<file path="src/rtl/argon_pkg.sv">
// Shared constants and types for the Argon memory controller and its lane helpers.
package argon_pkg;
  localparam logic [2:0] RDMASK_NONE = 3'd0;
  localparam logic [2:0] RDMASK_B    = 3'd1;
  localparam logic [2:0] RDMASK_BU   = 3'd2;
  localparam logic [2:0] RDMASK_H    = 3'd3;
  localparam logic [2:0] RDMASK_HU   = 3'd4;
  localparam logic [2:0] RDMASK_W    = 3'd5;

  localparam logic [1:0] WRMASK_NONE = 2'd0;
  localparam logic [1:0] WRMASK_B    = 2'd1;
  localparam logic [1:0] WRMASK_H    = 2'd2;
  localparam logic [1:0] WRMASK_W    = 2'd3;

  localparam int NUM_LANES = 4;
  localparam int VEC_W     = 8;

  typedef enum logic [2:0] {IDLE, CHECK, ACCESS, WAIT, RESP, DONE, FAULT} mem_state_t;

  typedef struct packed {
    logic [31:0] addr;
    logic [31:0] wr_data;
    logic [2:0]  rd_mask;
    logic [1:0]  wr_mask;
  } mem_req_t;
endpackage

</file>
<file path="src/rtl/argon_mem_ctrl_if.sv">
// Core-side load/store handshake between the Argon core FSM and the memory controller.
interface argon_mem_if;
  logic        req_valid;
  logic        req_ready;
  logic [31:0] addr;
  logic [31:0] wr_data;
  logic [2:0]  rd_mask;
  logic [1:0]  wr_mask;
  logic [31:0] rd_data;
  logic        done;
  logic        fault;

  modport master (output req_valid, addr, wr_data, rd_mask, wr_mask,
                  input  req_ready, rd_data, done, fault);
  modport slave  (input  req_valid, addr, wr_data, rd_mask, wr_mask,
                  output req_ready, rd_data, done, fault);
endinterface

</file>
<file path="src/rtl/argon_lane_align.sv">
// Combinational byte-lane steering: store replication + byte enables, load extract + extend.
module argon_lane_align
  import argon_pkg::*;
#(
  parameter int NUM_LANES = argon_pkg::NUM_LANES,
  parameter int VEC_W     = argon_pkg::VEC_W,
  localparam int DW       = NUM_LANES * VEC_W,
  localparam int AW       = $clog2(NUM_LANES)
) (
  input  logic [AW-1:0]        addr_lo,
  input  logic [2:0]           rd_mask,
  input  logic [1:0]           wr_mask,
  input  logic [DW-1:0]        st_data,
  input  logic [DW-1:0]        ld_word,
  output logic [NUM_LANES-1:0] be,
  output logic [DW-1:0]        st_rep,
  output logic [DW-1:0]        ld_data
);
  logic [VEC_W-1:0]   ld_byte;
  logic [2*VEC_W-1:0] ld_half;

  // Reads (wr_mask NONE) enable every lane; the whole word comes back.
  for (genvar n = 0; n < NUM_LANES; n++) begin : g_lane
    localparam logic HI = logic'((n / 2) % 2);
    assign st_rep[n*VEC_W +: VEC_W] =
      (wr_mask == WRMASK_W) ? st_data[n*VEC_W +: VEC_W] :
      (wr_mask == WRMASK_H) ? st_data[(n%2)*VEC_W +: VEC_W] :
                              st_data[VEC_W-1:0];
    assign be[n] =
      (wr_mask == WRMASK_B) ? (addr_lo == AW'(n)) :
      (wr_mask == WRMASK_H) ? (addr_lo[AW-1] == HI) : 1'b1;
  end

  assign ld_byte = ld_word[addr_lo*VEC_W +: VEC_W];
  assign ld_half = addr_lo[AW-1] ? ld_word[DW-1 -: 2*VEC_W] : ld_word[2*VEC_W-1:0];

  always_comb begin
    ld_data = ld_word;
    case (rd_mask)
      RDMASK_B:  ld_data = {{(DW-VEC_W){ld_byte[VEC_W-1]}}, ld_byte};
      RDMASK_BU: ld_data = {{(DW-VEC_W){1'b0}}, ld_byte};
      RDMASK_H:  ld_data = {{(DW-2*VEC_W){ld_half[2*VEC_W-1]}}, ld_half};
      RDMASK_HU: ld_data = {{(DW-2*VEC_W){1'b0}}, ld_half};
      default:   ld_data = ld_word;
    endcase
  end
endmodule

</file>
<file path="src/rtl/argon_mem_ctrl.sv">
// Argon load/store controller: validates one request at a time and drives a single-port SRAM.
module argon_mem_ctrl
  import argon_pkg::*;
#(
  parameter int ADDR_W      = 14,
  parameter int WAIT_STATES = 0
) (
  input  logic              sys_clk,
  input  logic              i_reset,
  argon_mem_if.slave        core,
  output logic              o_ram_en,
  output logic              o_ram_we,
  output logic [ADDR_W-1:0] o_ram_addr,
  output logic [3:0]        o_ram_be,
  output logic [31:0]       o_ram_wdata,
  input  logic [31:0]       i_ram_rdata
);
  mem_state_t  state;
  mem_req_t    req;
  logic [3:0]  wait_cnt;
  logic [31:0] rd_data_q;
  logic        done_q, fault_q;
  logic        bad;
  logic [3:0]  al_be;
  logic [31:0] al_st, al_ld;
  logic        is_rd, is_wr;

  assign core.req_ready = (state == IDLE);
  assign core.rd_data   = rd_data_q;
  assign core.done      = done_q;
  assign core.fault     = fault_q;

  assign is_rd = (req.rd_mask != RDMASK_NONE);
  assign is_wr = (req.wr_mask != WRMASK_NONE);

  argon_lane_align u_align (
    .addr_lo (req.addr[1:0]),
    .rd_mask (req.rd_mask),
    .wr_mask (req.wr_mask),
    .st_data (req.wr_data),
    .ld_word (i_ram_rdata),
    .be      (al_be),
    .st_rep  (al_st),
    .ld_data (al_ld)
  );

  always_comb begin
    bad = 1'b0;
    if (req.rd_mask > RDMASK_W) bad = 1'b1;
    if (is_rd && is_wr) bad = 1'b1;
    if ((req.rd_mask == RDMASK_H || req.rd_mask == RDMASK_HU || req.wr_mask == WRMASK_H)
        && req.addr[0]) bad = 1'b1;
    if ((req.rd_mask == RDMASK_W || req.wr_mask == WRMASK_W) && (req.addr[1:0] != 2'b00))
      bad = 1'b1;
    // Anything above the SRAM's byte range is out of bounds.
    if ((req.addr >> (ADDR_W + 2)) != 32'd0) bad = 1'b1;
  end

  // Completion goes straight back to IDLE so the done/fault cycle can accept a new request.
  always_ff @(posedge sys_clk or posedge i_reset) begin
    if (i_reset) begin
      state       <= IDLE;
      req         <= '0;
      wait_cnt    <= '0;
      rd_data_q   <= '0;
      done_q      <= 1'b0;
      fault_q     <= 1'b0;
      o_ram_en    <= 1'b0;
      o_ram_we    <= 1'b0;
      o_ram_addr  <= '0;
      o_ram_be    <= '0;
      o_ram_wdata <= '0;
    end else begin
      done_q      <= 1'b0;
      fault_q     <= 1'b0;
      o_ram_en    <= 1'b0;
      o_ram_we    <= 1'b0;
      o_ram_be    <= '0;
      o_ram_wdata <= '0;
      case (state)
        IDLE: if (core.req_valid) begin
          req   <= '{addr: core.addr, wr_data: core.wr_data,
                     rd_mask: core.rd_mask, wr_mask: core.wr_mask};
          state <= CHECK;
        end
        CHECK: begin
          if (bad) begin
            fault_q <= 1'b1;
            state   <= IDLE;
          end else if (!is_rd && !is_wr) begin
            done_q <= 1'b1;
            state  <= IDLE;
          end else begin
            o_ram_en    <= 1'b1;
            o_ram_we    <= is_wr;
            o_ram_be    <= al_be;
            o_ram_wdata <= is_wr ? al_st : 32'd0;
            o_ram_addr  <= req.addr[ADDR_W+1:2];
            state       <= ACCESS;
          end
        end
        ACCESS: begin
          if (WAIT_STATES > 0) begin
            wait_cnt <= 4'(WAIT_STATES - 1);
            state    <= WAIT;
          end else begin
            state <= RESP;
          end
        end
        WAIT: begin
          if (wait_cnt == 4'd0) state <= RESP;
          else                  wait_cnt <= wait_cnt - 4'd1;
        end
        RESP: begin
          if (is_rd) rd_data_q <= al_ld;
          done_q <= 1'b1;
          state  <= IDLE;
        end
        default: state <= IDLE;
      endcase
    end
  end
endmodule

</file>
<file path="src/flat_wrapper.sv">
// flat-port wrapper written by rule: the top's interface ports become plain ports
module argon_mem_ctrl_flat import argon_pkg::*;
#(
  parameter int ADDR_W      = 14,
  parameter int WAIT_STATES = 0
)
  (sys_clk, i_reset, o_ram_en, o_ram_we, o_ram_addr, o_ram_be, o_ram_wdata, i_ram_rdata, core_req_valid, core_addr, core_wr_data, core_rd_mask, core_wr_mask, core_req_ready, core_rd_data, core_done, core_fault);
  argon_mem_if core_i ();
  input  logic sys_clk;
  input  logic i_reset;
  output logic o_ram_en;
  output logic o_ram_we;
  output logic [ADDR_W-1:0] o_ram_addr;
  output logic [3:0] o_ram_be;
  output logic [31:0] o_ram_wdata;
  input  logic [31:0] i_ram_rdata;
  input wire logic [$bits(core_i.req_valid)-1:0] core_req_valid;
  input wire logic [$bits(core_i.addr)-1:0] core_addr;
  input wire logic [$bits(core_i.wr_data)-1:0] core_wr_data;
  input wire logic [$bits(core_i.rd_mask)-1:0] core_rd_mask;
  input wire logic [$bits(core_i.wr_mask)-1:0] core_wr_mask;
  output wire logic [$bits(core_i.req_ready)-1:0] core_req_ready;
  output wire logic [$bits(core_i.rd_data)-1:0] core_rd_data;
  output wire logic [$bits(core_i.done)-1:0] core_done;
  output wire logic [$bits(core_i.fault)-1:0] core_fault;
  assign core_i.req_valid = core_req_valid;
  assign core_i.addr = core_addr;
  assign core_i.wr_data = core_wr_data;
  assign core_i.rd_mask = core_rd_mask;
  assign core_i.wr_mask = core_wr_mask;
  assign core_req_ready = core_i.req_ready;
  assign core_rd_data = core_i.rd_data;
  assign core_done = core_i.done;
  assign core_fault = core_i.fault;
  argon_mem_ctrl #(.ADDR_W(ADDR_W), .WAIT_STATES(WAIT_STATES)) u_core (.sys_clk(sys_clk), .i_reset(i_reset), .core(core_i), .o_ram_en(o_ram_en), .o_ram_we(o_ram_we), .o_ram_addr(o_ram_addr), .o_ram_be(o_ram_be), .o_ram_wdata(o_ram_wdata), .i_ram_rdata(i_ram_rdata));
endmodule
</file>
<file path="config.mk">
export PLATFORM = ihp-sg13g2
export DESIGN_NAME = argon_mem_ctrl_flat
export DESIGN_NICKNAME = d
export VERILOG_FILES = /design/src/rtl/argon_pkg.sv /design/src/rtl/argon_mem_ctrl_if.sv /design/src/rtl/argon_lane_align.sv /design/src/rtl/argon_mem_ctrl.sv /design/src/flat_wrapper.sv
export SDC_FILE = /design/constraint.sdc
export NUM_CORES = 1
export LEC_CHECK = 0
export ABC_AREA = 1
export BUFFER_PORTS_ARGS = -buffer_cell sg13g2_buf_4
export CAP_MARGIN = 20
export CORE_MARGIN = 25
export CORE_UTILIZATION = 41
export DETAILED_ROUTE_END_ITERATION = 16
export PLACE_DENSITY = 0.63
export SYNTH_ARGS = -nofsm -noshare
export SYNTH_HDL_FRONTEND = slang
export SYNTH_HIERARCHICAL = 1
export SYNTH_SLANG_ARGS = --single-unit
</file>
<file path="constraint.sdc">
create_clock -name sys_clk -period 5.95 [get_ports sys_clk]
set_input_delay 1.785 -clock sys_clk [delete_from_list [all_inputs] [get_ports sys_clk]]
set_output_delay 1.785 -clock sys_clk [all_outputs]
set_load 0.02 [all_outputs]
</file>
==> flow_metrics.py, run 1 <==
metrics = {
    "sta": {
        "setup_viol": 0,
        "tightest_slew_ns": 0.446,
        "holdWs_ns": 0.294,
        "max_freq_ghz": 0.341,
        "layout_min_cycle_time_ns": 2.93,
        "setup_tns_ns": 0,
        "hold_viol": 0,
        "finalClockSkew_ns": 0.0105,
        "drv_fanout": 1,
        "fin_crit_sh": 0.493,
        "slew_viol_final": 0,
        "slew_headroom": 0.822,
        "rsz0062_at_grt": "false",
    },
    "global_routing": {
        "grt_pass1_vias": 6068,
        "grt_overflow": 0,
        "grt_start_max_net_pins": 17,
        "antenna_found_initial": 0,
        "grt_pass1_wl_um": 45100,
        "grt.total_usage": 0.0733,
    },
    "routing": {
        "wire_per_inst_um": 31.2,
        "wl_um": 29700,
        "topRoutingLayerUsed": "Metal4",
        "drc": 0,
        "metal2_length_um": 15400,
        "vias": 5466,
        "drt-initial-drc-count": 286,
        "wl_metal4_um": 374,
        "drt_first_pass_iters": 4,
        "wl_metal3_um": 13900,
        "ant_nets": 0,
        "avgViaCountPerCell": 5.75,
    },
    "final_layout": {
        "nFillCells": 1771,
        "ff_latch_area_sq_um": 7940,
        "antennaDiodeCount": 0,
        "multi_input_area_sq_um": 4890,
        "drive_gt1_frac": 0.318,
        "syn_to_final_growth_pct": 29.8,
        "nNetsFinal": 1055,
    },
    "pwr": {
        "power.leakage_nw": 1110,
        "ir_drop_v": 0.00206,
        "cellPowerDensity_nw_per_um2": 168,
        "finalPower_mw": 3.00,
    },
    "die": {
        "die_y_um": 233,
        "dieArea_sq_um": 54400,
        "core.rowCount": 48,
        "start_util": 0.416,
        "ios": 191,
        "coreArea_sq_um": 33100,
        "nWellTaps": 0,
        "die_x_um": 233,
    },
    "hold_path": {
        "hold_path_depth": 1,
        "hp-class": "flip-flop to flip-flop",
    },
    "worst_setup_path": {
        "path_max_fanout": 8,
        "arrival_ns": 3.19,
        "worstPathRequired_ns": 6.21,
        "crit_type": "primary input to flip-flop",
        "end_kind": "flip-flop",
        "reg2reg_depth": 10,
        "crit_path_start_kind": "primary input",
    },
    "placed_design": {
        "dp_hpwl_um": 24100,
        "io_buffers": 190,
        "globalplace.congestion": 0.567,
    },
    "clock_tree": {
        "cts_tree": "built",
        "ctsResizeCount": 0,
        "post-cts-setup-buffers": 0,
        "cts_sinks": 162,
        "path_clk_slew_ns": 0.02,
        "numCtsBuffers": 49,
        "cts_max_path_buffers": 3,
        "cts-root-buf": "buf_8",
        "cts_hold_buf": 0,
        "clk_latency_ns": 0.37,
        "cts_max_level": 5,
    },
    "synth": {
        "avgSynthCellArea_sq_um": 20.1,
        "ys_seq_area_frac": 0.577,
        "syn_area_sq_um": 13800,
        "synth_cells": 686,
        "yosysUniqueCellTypes": 28,
        "yosys_warnings": 5,
        "ys_seq_elements": 162,
        "syn_nets": 790,
    },
    "status": {
        "violations": "fanout limit",
        "status": "finished with violations",
    },
    "job": {
        "maxCapViolCount": 0,
    },
}
[report_power, final]
part	total, mW	internal [mW]	switching [mW]
combinational	0.284	0.159	0.125
clock	1.16	0.798	0.363
sequential	1.56	1.52	0.0359
[layout by cell type, fill, tap and decap left out]
cell type	n
inv_2	1
inv_1	42
dfrbpq_1	162
nand4_1	15
inv_4	2
nor2b_1	17
nand2_2	14
nand2b_2	1
xor2_1	1
buf_4	190
nor2b_2	33
nor2_1	13
nand2_1	125
nand2b_1	5
and2_1	1
buf_1	71
a21oi_1	12
o21ai_1	23
xnor2_1	1
buf_16	16
nor3_2	1
mux2_1	108
nand3b_1	1
nand3_1	48
nor2_2	11
nor3_1	4
buf_8	33
[per-stage QoR]
stage          utilization  setup WS (ns)  instances  area, sq um
2_1_floorplan            -           1.20        686        13800
3_3_place_gp         0.494           2.70        900        16300
3_5_place_dp         0.494           2.61        900        16300
4_1_cts              0.540           3.01        951        17900
5_1_grt              0.540           2.92        951        17900
6_report             0.540           3.02        951        17900
[cell usage after synthesis]
master    count  share of area
nand4_1      15          0.012
nor2b_1      17          0.011
dfrbpq_1    162           0.58
nand3b_1      1        0.00092
nand2b_1      5         0.0033
nand2_1     125          0.066
inv_2         1        0.00053
nand2_2      14          0.011
nor3_1        4         0.0026
buf_16        3         0.0099
nor3_2        1         0.0012
inv_1        40          0.016
nand2b_2      1         0.0011
buf_8         9          0.015
mux2_1      108           0.14
xor2_1        1         0.0011
nor2_2       11         0.0087
a21oi_1      12         0.0079
buf_4         9         0.0095
nand3_1      48          0.032
o21ai_1      23          0.015
buf_2        10         0.0066
and2_1        1        0.00066
nor2_1       13         0.0069
nor2b_2      33          0.030
xnor2_1       1         0.0011
buf_1        16         0.0084
inv_4         2         0.0016
[layout make-up]
cell class | instances | area share
Clock buffer | 49 | 0.0842
Clock inverter | 2 | 0.000610
Inverter | 43 | 0.0138
Multi-Input combinational cell | 434 | 0.274
Sequential cell | 162 | 0.444
Timing Repair Buffer | 261 | 0.183
[metal layers]
| metal | up-vias | GRT usage |
|---|---|---|
| Metal1 | 2912 | - |
| Metal3 | 63 | 0.123 |
| Metal2 | 2491 | 0.175 |
| Metal5 | - | 0 |
| Metal4 | 0 | 0.000641 |
[state kept, by name, indices dropped and copies added (netlist names)]
| register | flops |
|---|---|
| u_core/o_ram_en | 1 |
| u_core/core.done | 1 |
| u_core/o_ram_addr | 14 |
| u_core/o_ram_we | 1 |
| u_core/o_ram_be | 4 |
| u_core/core.fault | 1 |
| u_core/o_ram_wdata | 32 |
| u_core/core.rd_data | 32 |
| u_core/state | 3 |
| u_core/req | 69 |
| u_core/wait_cnt | 4 |
[cells by family (layout without fill, tap and decap cells)]
group,count (synthesis),in the layout,synth area share
xor+xnor,2,2,0.00211
buf+inv,90,355,0.0678
mux,108,108,0.142
compound gates,35,35,0.0231
simple gates,289,289,0.188
flops,162,162,0.577
[worst max-delay path: stages]
cell     delay [ns]
buf_4          0.06
nand2_1        0.10
buf_1          0.18
buf_1          0.18
buf_1          0.21
buf_1          0.25
buf_1          0.22
mux2_1         0.19
[worst paths after layout]
kind / from / to / slack, ns
setup reg to reg: u_core/req[37] / u_core/o_ram_wdata[21] / 4.02
max in group asynchronous: i_reset / u_core/req[31] / 3.13
min in group asynchronous: i_reset / u_core/req[64] / 1.73
setup / recovery: core_req_valid / u_core/req[24] / 3.02
hold reg to reg: u_core/wait_cnt[0] / u_core/wait_cnt[0] / 0.29
hold / removal: u_core/wait_cnt[0] / u_core/wait_cnt[0] / 0.29
No activity file was read; power rests on OpenSTA's default activity.
==> inputs of run 2 (changes only) <==
PLACE_DENSITY = 0.66   (was 0.63)
clock period = 2.5 ns   (was 5.95 ns; I/O delays follow)
==> run 2 against run 1 <==
Net effect: the run still ends with fanout limit unresolved; sequential power grew 140%; first-iteration DRC count fell by 20%; via count fell by 1.8%; combinational power up 140%; critical path depth up 1; global-route usage fell by 0.079 points; core utilization rose by 0.35 points; sequential share of layout area down 0.29 points; power increased by 140%; clock power increased by 140%; clock-buffer cell count unchanged; wire length decreased by 1.6%.
==> flow_metrics.py, run 2 (synthesis results as in run 1) <==
metrics = {
    "status": {
        "status": "finished with violations",
        "violations": "fanout limit",
    },
    "global_routing": {
        "grt_pass1_vias": 6039,
        "grt_overflow": 0,
        "antenna_found_initial": 0,
        "grt_pass1_wl_um": 43900,
        "grt_start_max_net_pins": 17,
        "grt.total_usage": 0.0725,
    },
    "final_layout": {
        "ff_latch_area_sq_um": 7940,
        "stdcell_count": 961,
        "layout_commonest_cell": "buf_4",
        "syn_to_final_growth_pct": 30.7,
        "multi_input_area_sq_um": 4890,
        "largest_reg_flops": 69,
        "drive_gt1_frac": 0.318,
        "final_cell_area_sq_um": 18000,
        "mostFrequentLayoutCells": "190 x buf_4, 162 x dfrbpq_1, 125 x nand2_1",
        "nNetsFinal": 1065,
        "antennaDiodeCount": 0,
        "top_register": "u_core/req",
        "nFillCells": 1819,
    },
    "routing": {
        "wire_per_inst_um": 30.4,
        "wl_metal3_um": 14400,
        "wl_um": 29200,
        "drt_first_pass_iters": 4,
        "wl_metal4_um": 335,
        "drc": 0,
        "avgViaCountPerCell": 5.59,
        "vias": 5369,
        "metal2_length_um": 14500,
        "ant_nets": 0,
        "drt-initial-drc-count": 230,
    },
    "clock_tree": {
        "ctsResizeCount": 0,
        "path_clk_slew_ns": 0.03,
        "cts_max_level": 5,
        "clk_latency_ns": 0.38,
        "cts_tree": "built",
        "cts_max_path_buffers": 3,
        "cts-root-buf": "buf_8",
        "numCtsBuffers": 49,
        "cts_sinks": 162,
        "cts_hold_buf": 0,
        "post-cts-setup-buffers": 0,
    },
    "sta": {
        "setup_viol": 0,
        "max_freq_ghz": 0.575,
        "tightest_slew_ns": 0.452,
        "drv_fanout": 1,
        "setup_tns_ns": 0,
        "slew_viol_final": 0,
        "layout_min_cycle_time_ns": 1.74,
        "fin_crit_sh": 0.696,
        "rsz0062_at_grt": "false",
        "hold_viol": 0,
        "finalClockSkew_ns": 0.0157,
        "slew_headroom": 0.820,
    },
    "hold_path": {
        "hold_path_depth": 2,
        "hold_start": "u_core/wait_cnt[3]",
        "hold_path_end": "u_core/wait_cnt[3]",
        "hp-class": "flip-flop to flip-flop",
    },
    "worst_setup_path": {
        "r2r_slack_ns": 0.76,
        "regToRegEndpoint": "u_core/o_ram_wdata[31]",
        "crit_type": "flip-flop to flip-flop",
        "reg2reg_depth": 9,
        "path_max_fanout": 8,
        "worstPathRequired_ns": 2.75,
        "end_kind": "flip-flop",
        "rr_startpoint": "u_core/req[37]",
        "crit_path_start_kind": "flip-flop",
        "arrival_ns": 1.99,
    },
    "die": {
        "nWellTaps": 0,
        "dieArea_sq_um": 54400,
        "core.rowCount": 48,
        "die_y_um": 233,
        "coreArea_sq_um": 33100,
        "ios": 191,
        "start_util": 0.416,
        "die_x_um": 233,
    },
    "pwr": {
        "ir_drop_v": 0.00850,
        "cellPowerDensity_nw_per_um2": 397,
        "power.leakage_nw": 1090,
    },
    "placed_design": {
        "globalplace.congestion": 0.571,
        "dp_hpwl_um": 23800,
        "dpl_cell_area_sq_um": 16500,
        "dp_cells": 910,
        "io_buffers": 190,
    },
    "job": {
        "maxCapViolCount": 0,
    },
}
-- run 2: routing by layer --
metal   track usage  share of wire
Metal2        0.164           0.49
Metal3        0.129           0.49
Metal4     0.000641          0.011
Metal5            0              0
-- run 2: through the flow --
stage / hold WS, ns / util / power [mW] / setup WS (ns)
after floorplan: 0.259 / - / 4.23 / 0.138
after global placement: 0.270 / 0.497 / 4.41 / 0.644
after global routing: 0.305 / 0.543 / 7.37 / 0.619
after detailed placement: 0.277 / 0.497 / 4.41 / 0.619
after CTS: 0.283 / 0.543 / 7.18 / 0.713
final: 0.279 / 0.543 / 7.13 / 0.760
-- run 2: layout make-up --
type,instances,share of cell area
sequential,162,0.442
multi-input combinational,434,0.272
timing repair buffer,271,0.188
clock buffer,49,0.0837
inverter,43,0.0138
clock inverter,2,0.000606
-- run 2: power breakdown --
group	total, mW	switching (mW)	internal (mW)
sequential	3.70	0.0784	3.62
combinational	0.681	0.295	0.385
clock	2.74	0.845	1.90
total	7.13	1.22	5.91
-- run 2: how the worst max path moves through the flow --
stage | startpoint | depth (start not counted) | slack [ns] | to
5_1_grt | u_core/req[37] | 9 | 0.62 | u_core/o_ram_wdata[31]
2_1_floorplan | i_reset | 1 | 0.14 | u_core/core.done
3_5_place_dp | i_ram_rdata[15] | 8 | 0.62 | u_core/core.rd_data[8]
4_1_cts | u_core/req[37] | 9 | 0.71 | u_core/o_ram_wdata[31]
6_report | u_core/req[37] | 9 | 0.76 | u_core/o_ram_wdata[31]
3_3_place_gp | i_ram_rdata[15] | 8 | 0.64 | u_core/core.rd_data[9]
-- run 2: worst max-delay path, stage by stage, from the launching register on --
cell and delay [ns]:
dfrbpq_1 0.25, buf_1 0.19, nand2_1 0.07, nand2_1 0.05, nand2_1 0.05, nand2_2 0.06, nor3_2 0.18, nand3_1 0.43
buf_1 0.27, nor2b_1 0.08
==> inputs of run 3 (changes only) <==
clock period = 1.6 ns   (was 2.5 ns; I/O delays follow)
==> run 3 against run 2 <==
Net effect: the run still ends with fanout limit unresolved; core utilization rose by 0.30 points; setup slack worse by 0.54 ns; sequential power up 56%; via count is 0.34% higher; final cell count up 0.94%; die area unchanged; first-iteration DRC count is 13% higher; worst hold slack improved by 0.0040 ns; critical path type is now flip-flop to output port; critical path depth is 5 lower.
==> flow_metrics.py, run 3 (synthesis results as in run 1) <==
metrics = {
    "die": {
        "coreArea_sq_um": 33100,
        "start_util": 0.416,
        "core.rowCount": 48,
        "dieArea_sq_um": 54400,
        "die_y_um": 233,
        "ios": 191,
        "nWellTaps": 0,
        "die_x_um": 233,
    },
    "worst_setup_path": {
        "cp_slowest_cell": "dfrbpq_1",
        "slowest_delay_ns": 0.18,
        "crit_type": "flip-flop to output port",
        "end_kind": "output port",
        "worstPathRequired_ns": 1.12,
        "cp_top_family": "flip-flops",
        "crit_chain": "nor2_1 -> nand2_1 -> inv_1 -> buf_4",
        "path_max_fanout": 3,
        "cp.buffers_inverters": 2,
        "crit_path_start_kind": "flip-flop",
        "arrival_ns": 0.90,
    },
    "clock_tree": {
        "clk_latency_ns": 0.37,
        "cts_sinks": 162,
        "path_clk_slew_ns": 0.02,
        "cts_hold_buf": 0,
        "numCtsBuffers": 49,
        "cts_max_path_buffers": 3,
        "cts_max_level": 5,
        "cts_tree": "built",
        "cts-root-buf": "buf_8",
        "post-cts-setup-buffers": 0,
        "ctsResizeCount": 0,
    },
    "placed_design": {
        "dp_hpwl_um": 23800,
        "globalplace.congestion": 0.570,
        "io_buffers": 190,
    },
    "global_routing": {
        "grtUsagemetal2": 0.167,
        "grt_start_max_net_pins": 17,
        "gr-usage-metal4": 0,
        "grt_overflow": 0,
        "top_usage_layer": "Metal2",
        "grt.total_usage": 0.0719,
        "grt_pass1_wl_um": 43600,
        "grt_pass1_vias": 6026,
        "antenna_found_initial": 0,
        "gr-usage-metal3": 0.124,
    },
    "routing": {
        "drc": 0,
        "wl_um": 29000,
        "drt-initial-drc-count": 261,
        "wl_metal3_um": 14100,
        "avgViaCountPerCell": 5.55,
        "ant_nets": 0,
        "metal2_length_um": 14600,
        "drt_first_pass_iters": 4,
        "wire_per_inst_um": 29.9,
        "wl_metal4_um": 296,
        "vias": 5387,
    },
    "sta": {
        "slew_viol_final": 0,
        "layout_min_cycle_time_ns": 1.38,
        "hold_viol": 0,
        "fin_crit_sh": 0.863,
        "holdWs_ns": 0.283,
        "rsz0062_at_grt": "false",
        "setup_tns_ns": 0,
        "tightest_slew_ns": 0.353,
        "slew_headroom": 0.859,
        "setup_viol": 0,
        "finalClockSkew_ns": 0.00580,
        "max_freq_ghz": 0.724,
        "drv_fanout": 1,
    },
    "final_layout": {
        "layout_commonest_cell": "buf_4",
        "top_register": "u_core/req",
        "largest_reg_flops": 69,
        "fin_util": 0.546,
        "mostFrequentLayoutCells": "194 x buf_4, 162 x dfrbpq_1, 125 x nand2_1",
        "antennaDiodeCount": 0,
        "drive_gt1_frac": 0.332,
        "nNetsFinal": 1074,
        "syn_to_final_growth_pct": 31.4,
    },
    "pwr": {
        "cellPowerDensity_nw_per_um2": 616,
        "ir_drop_v": 0.0118,
        "finalPower_mw": 11.1,
        "power.leakage_nw": 1090,
    },
    "job": {
        "maxCapViolCount": 0,
    },
    "hold_path": {
        "hp-class": "flip-flop to flip-flop",
    },
    "status": {
        "violations": "fanout limit",
        "status": "finished with violations",
    },
}
run 3: worst paths after layout:
path	to	startpoint	slack, ns	depth (start not counted)
min in group asynchronous	u_core/o_ram_wdata[3]	i_reset	0.43	3
max in group asynchronous	u_core/core.rd_data[8]	i_reset	0.70	6
min	u_core/wait_cnt[3]	u_core/wait_cnt[3]	0.28	2
max reg2reg	u_core/core.rd_data[21]	u_core/req[4]	0.23	9
max	core_req_ready	u_core/state[1]	0.22	4
min reg2reg	u_core/wait_cnt[3]	u_core/wait_cnt[3]	0.28	2
run 3: routing by layer:
| layer | vias to the layer above | part of all wire |
|---|---|---|
| Metal5 | - | 0 |
| Metal4 | 0 | 0.010 |
| Metal3 | 55 | 0.49 |
| Metal2 | 2382 | 0.50 |
| Metal1 | 2950 | - |
run 3: where the power goes:
| part | internal, mW | switching (mW) | total [mW] |
|---|---|---|---|
| clock network | 2.97 | 1.31 | 4.27 |
| registers | 5.66 | 0.124 | 5.79 |
| logic | 0.615 | 0.462 | 1.08 |
run 3: stage by stage:
stage	area, sq um	setup WS (ns)	instances
6_report	18100	0.219	970
5_1_grt	18100	0.0643	970
4_1_cts	18100	0.185	970
3_5_place_dp	16600	0.0836	919
3_3_place_gp	16500	0.100	918
2_1_floorplan	13800	0.204	686
run 3: layout make-up:
type                            instances  area (sq um)
Sequential cell                       162          7940
Fill cell                            1781         15000
Inverter                               43           252
Clock inverter                          2          10.9
Timing Repair Buffer                  280          3480
Clock buffer                           49          1500
Multi-Input combinational cell        434          4890
run 3: tightest hold or removal path: cells and delay by family (launching register included):
kind	cells	cell delay (ns)
buf+inv	1	0.05
compound gates	1	0.03
flops	1	0.17
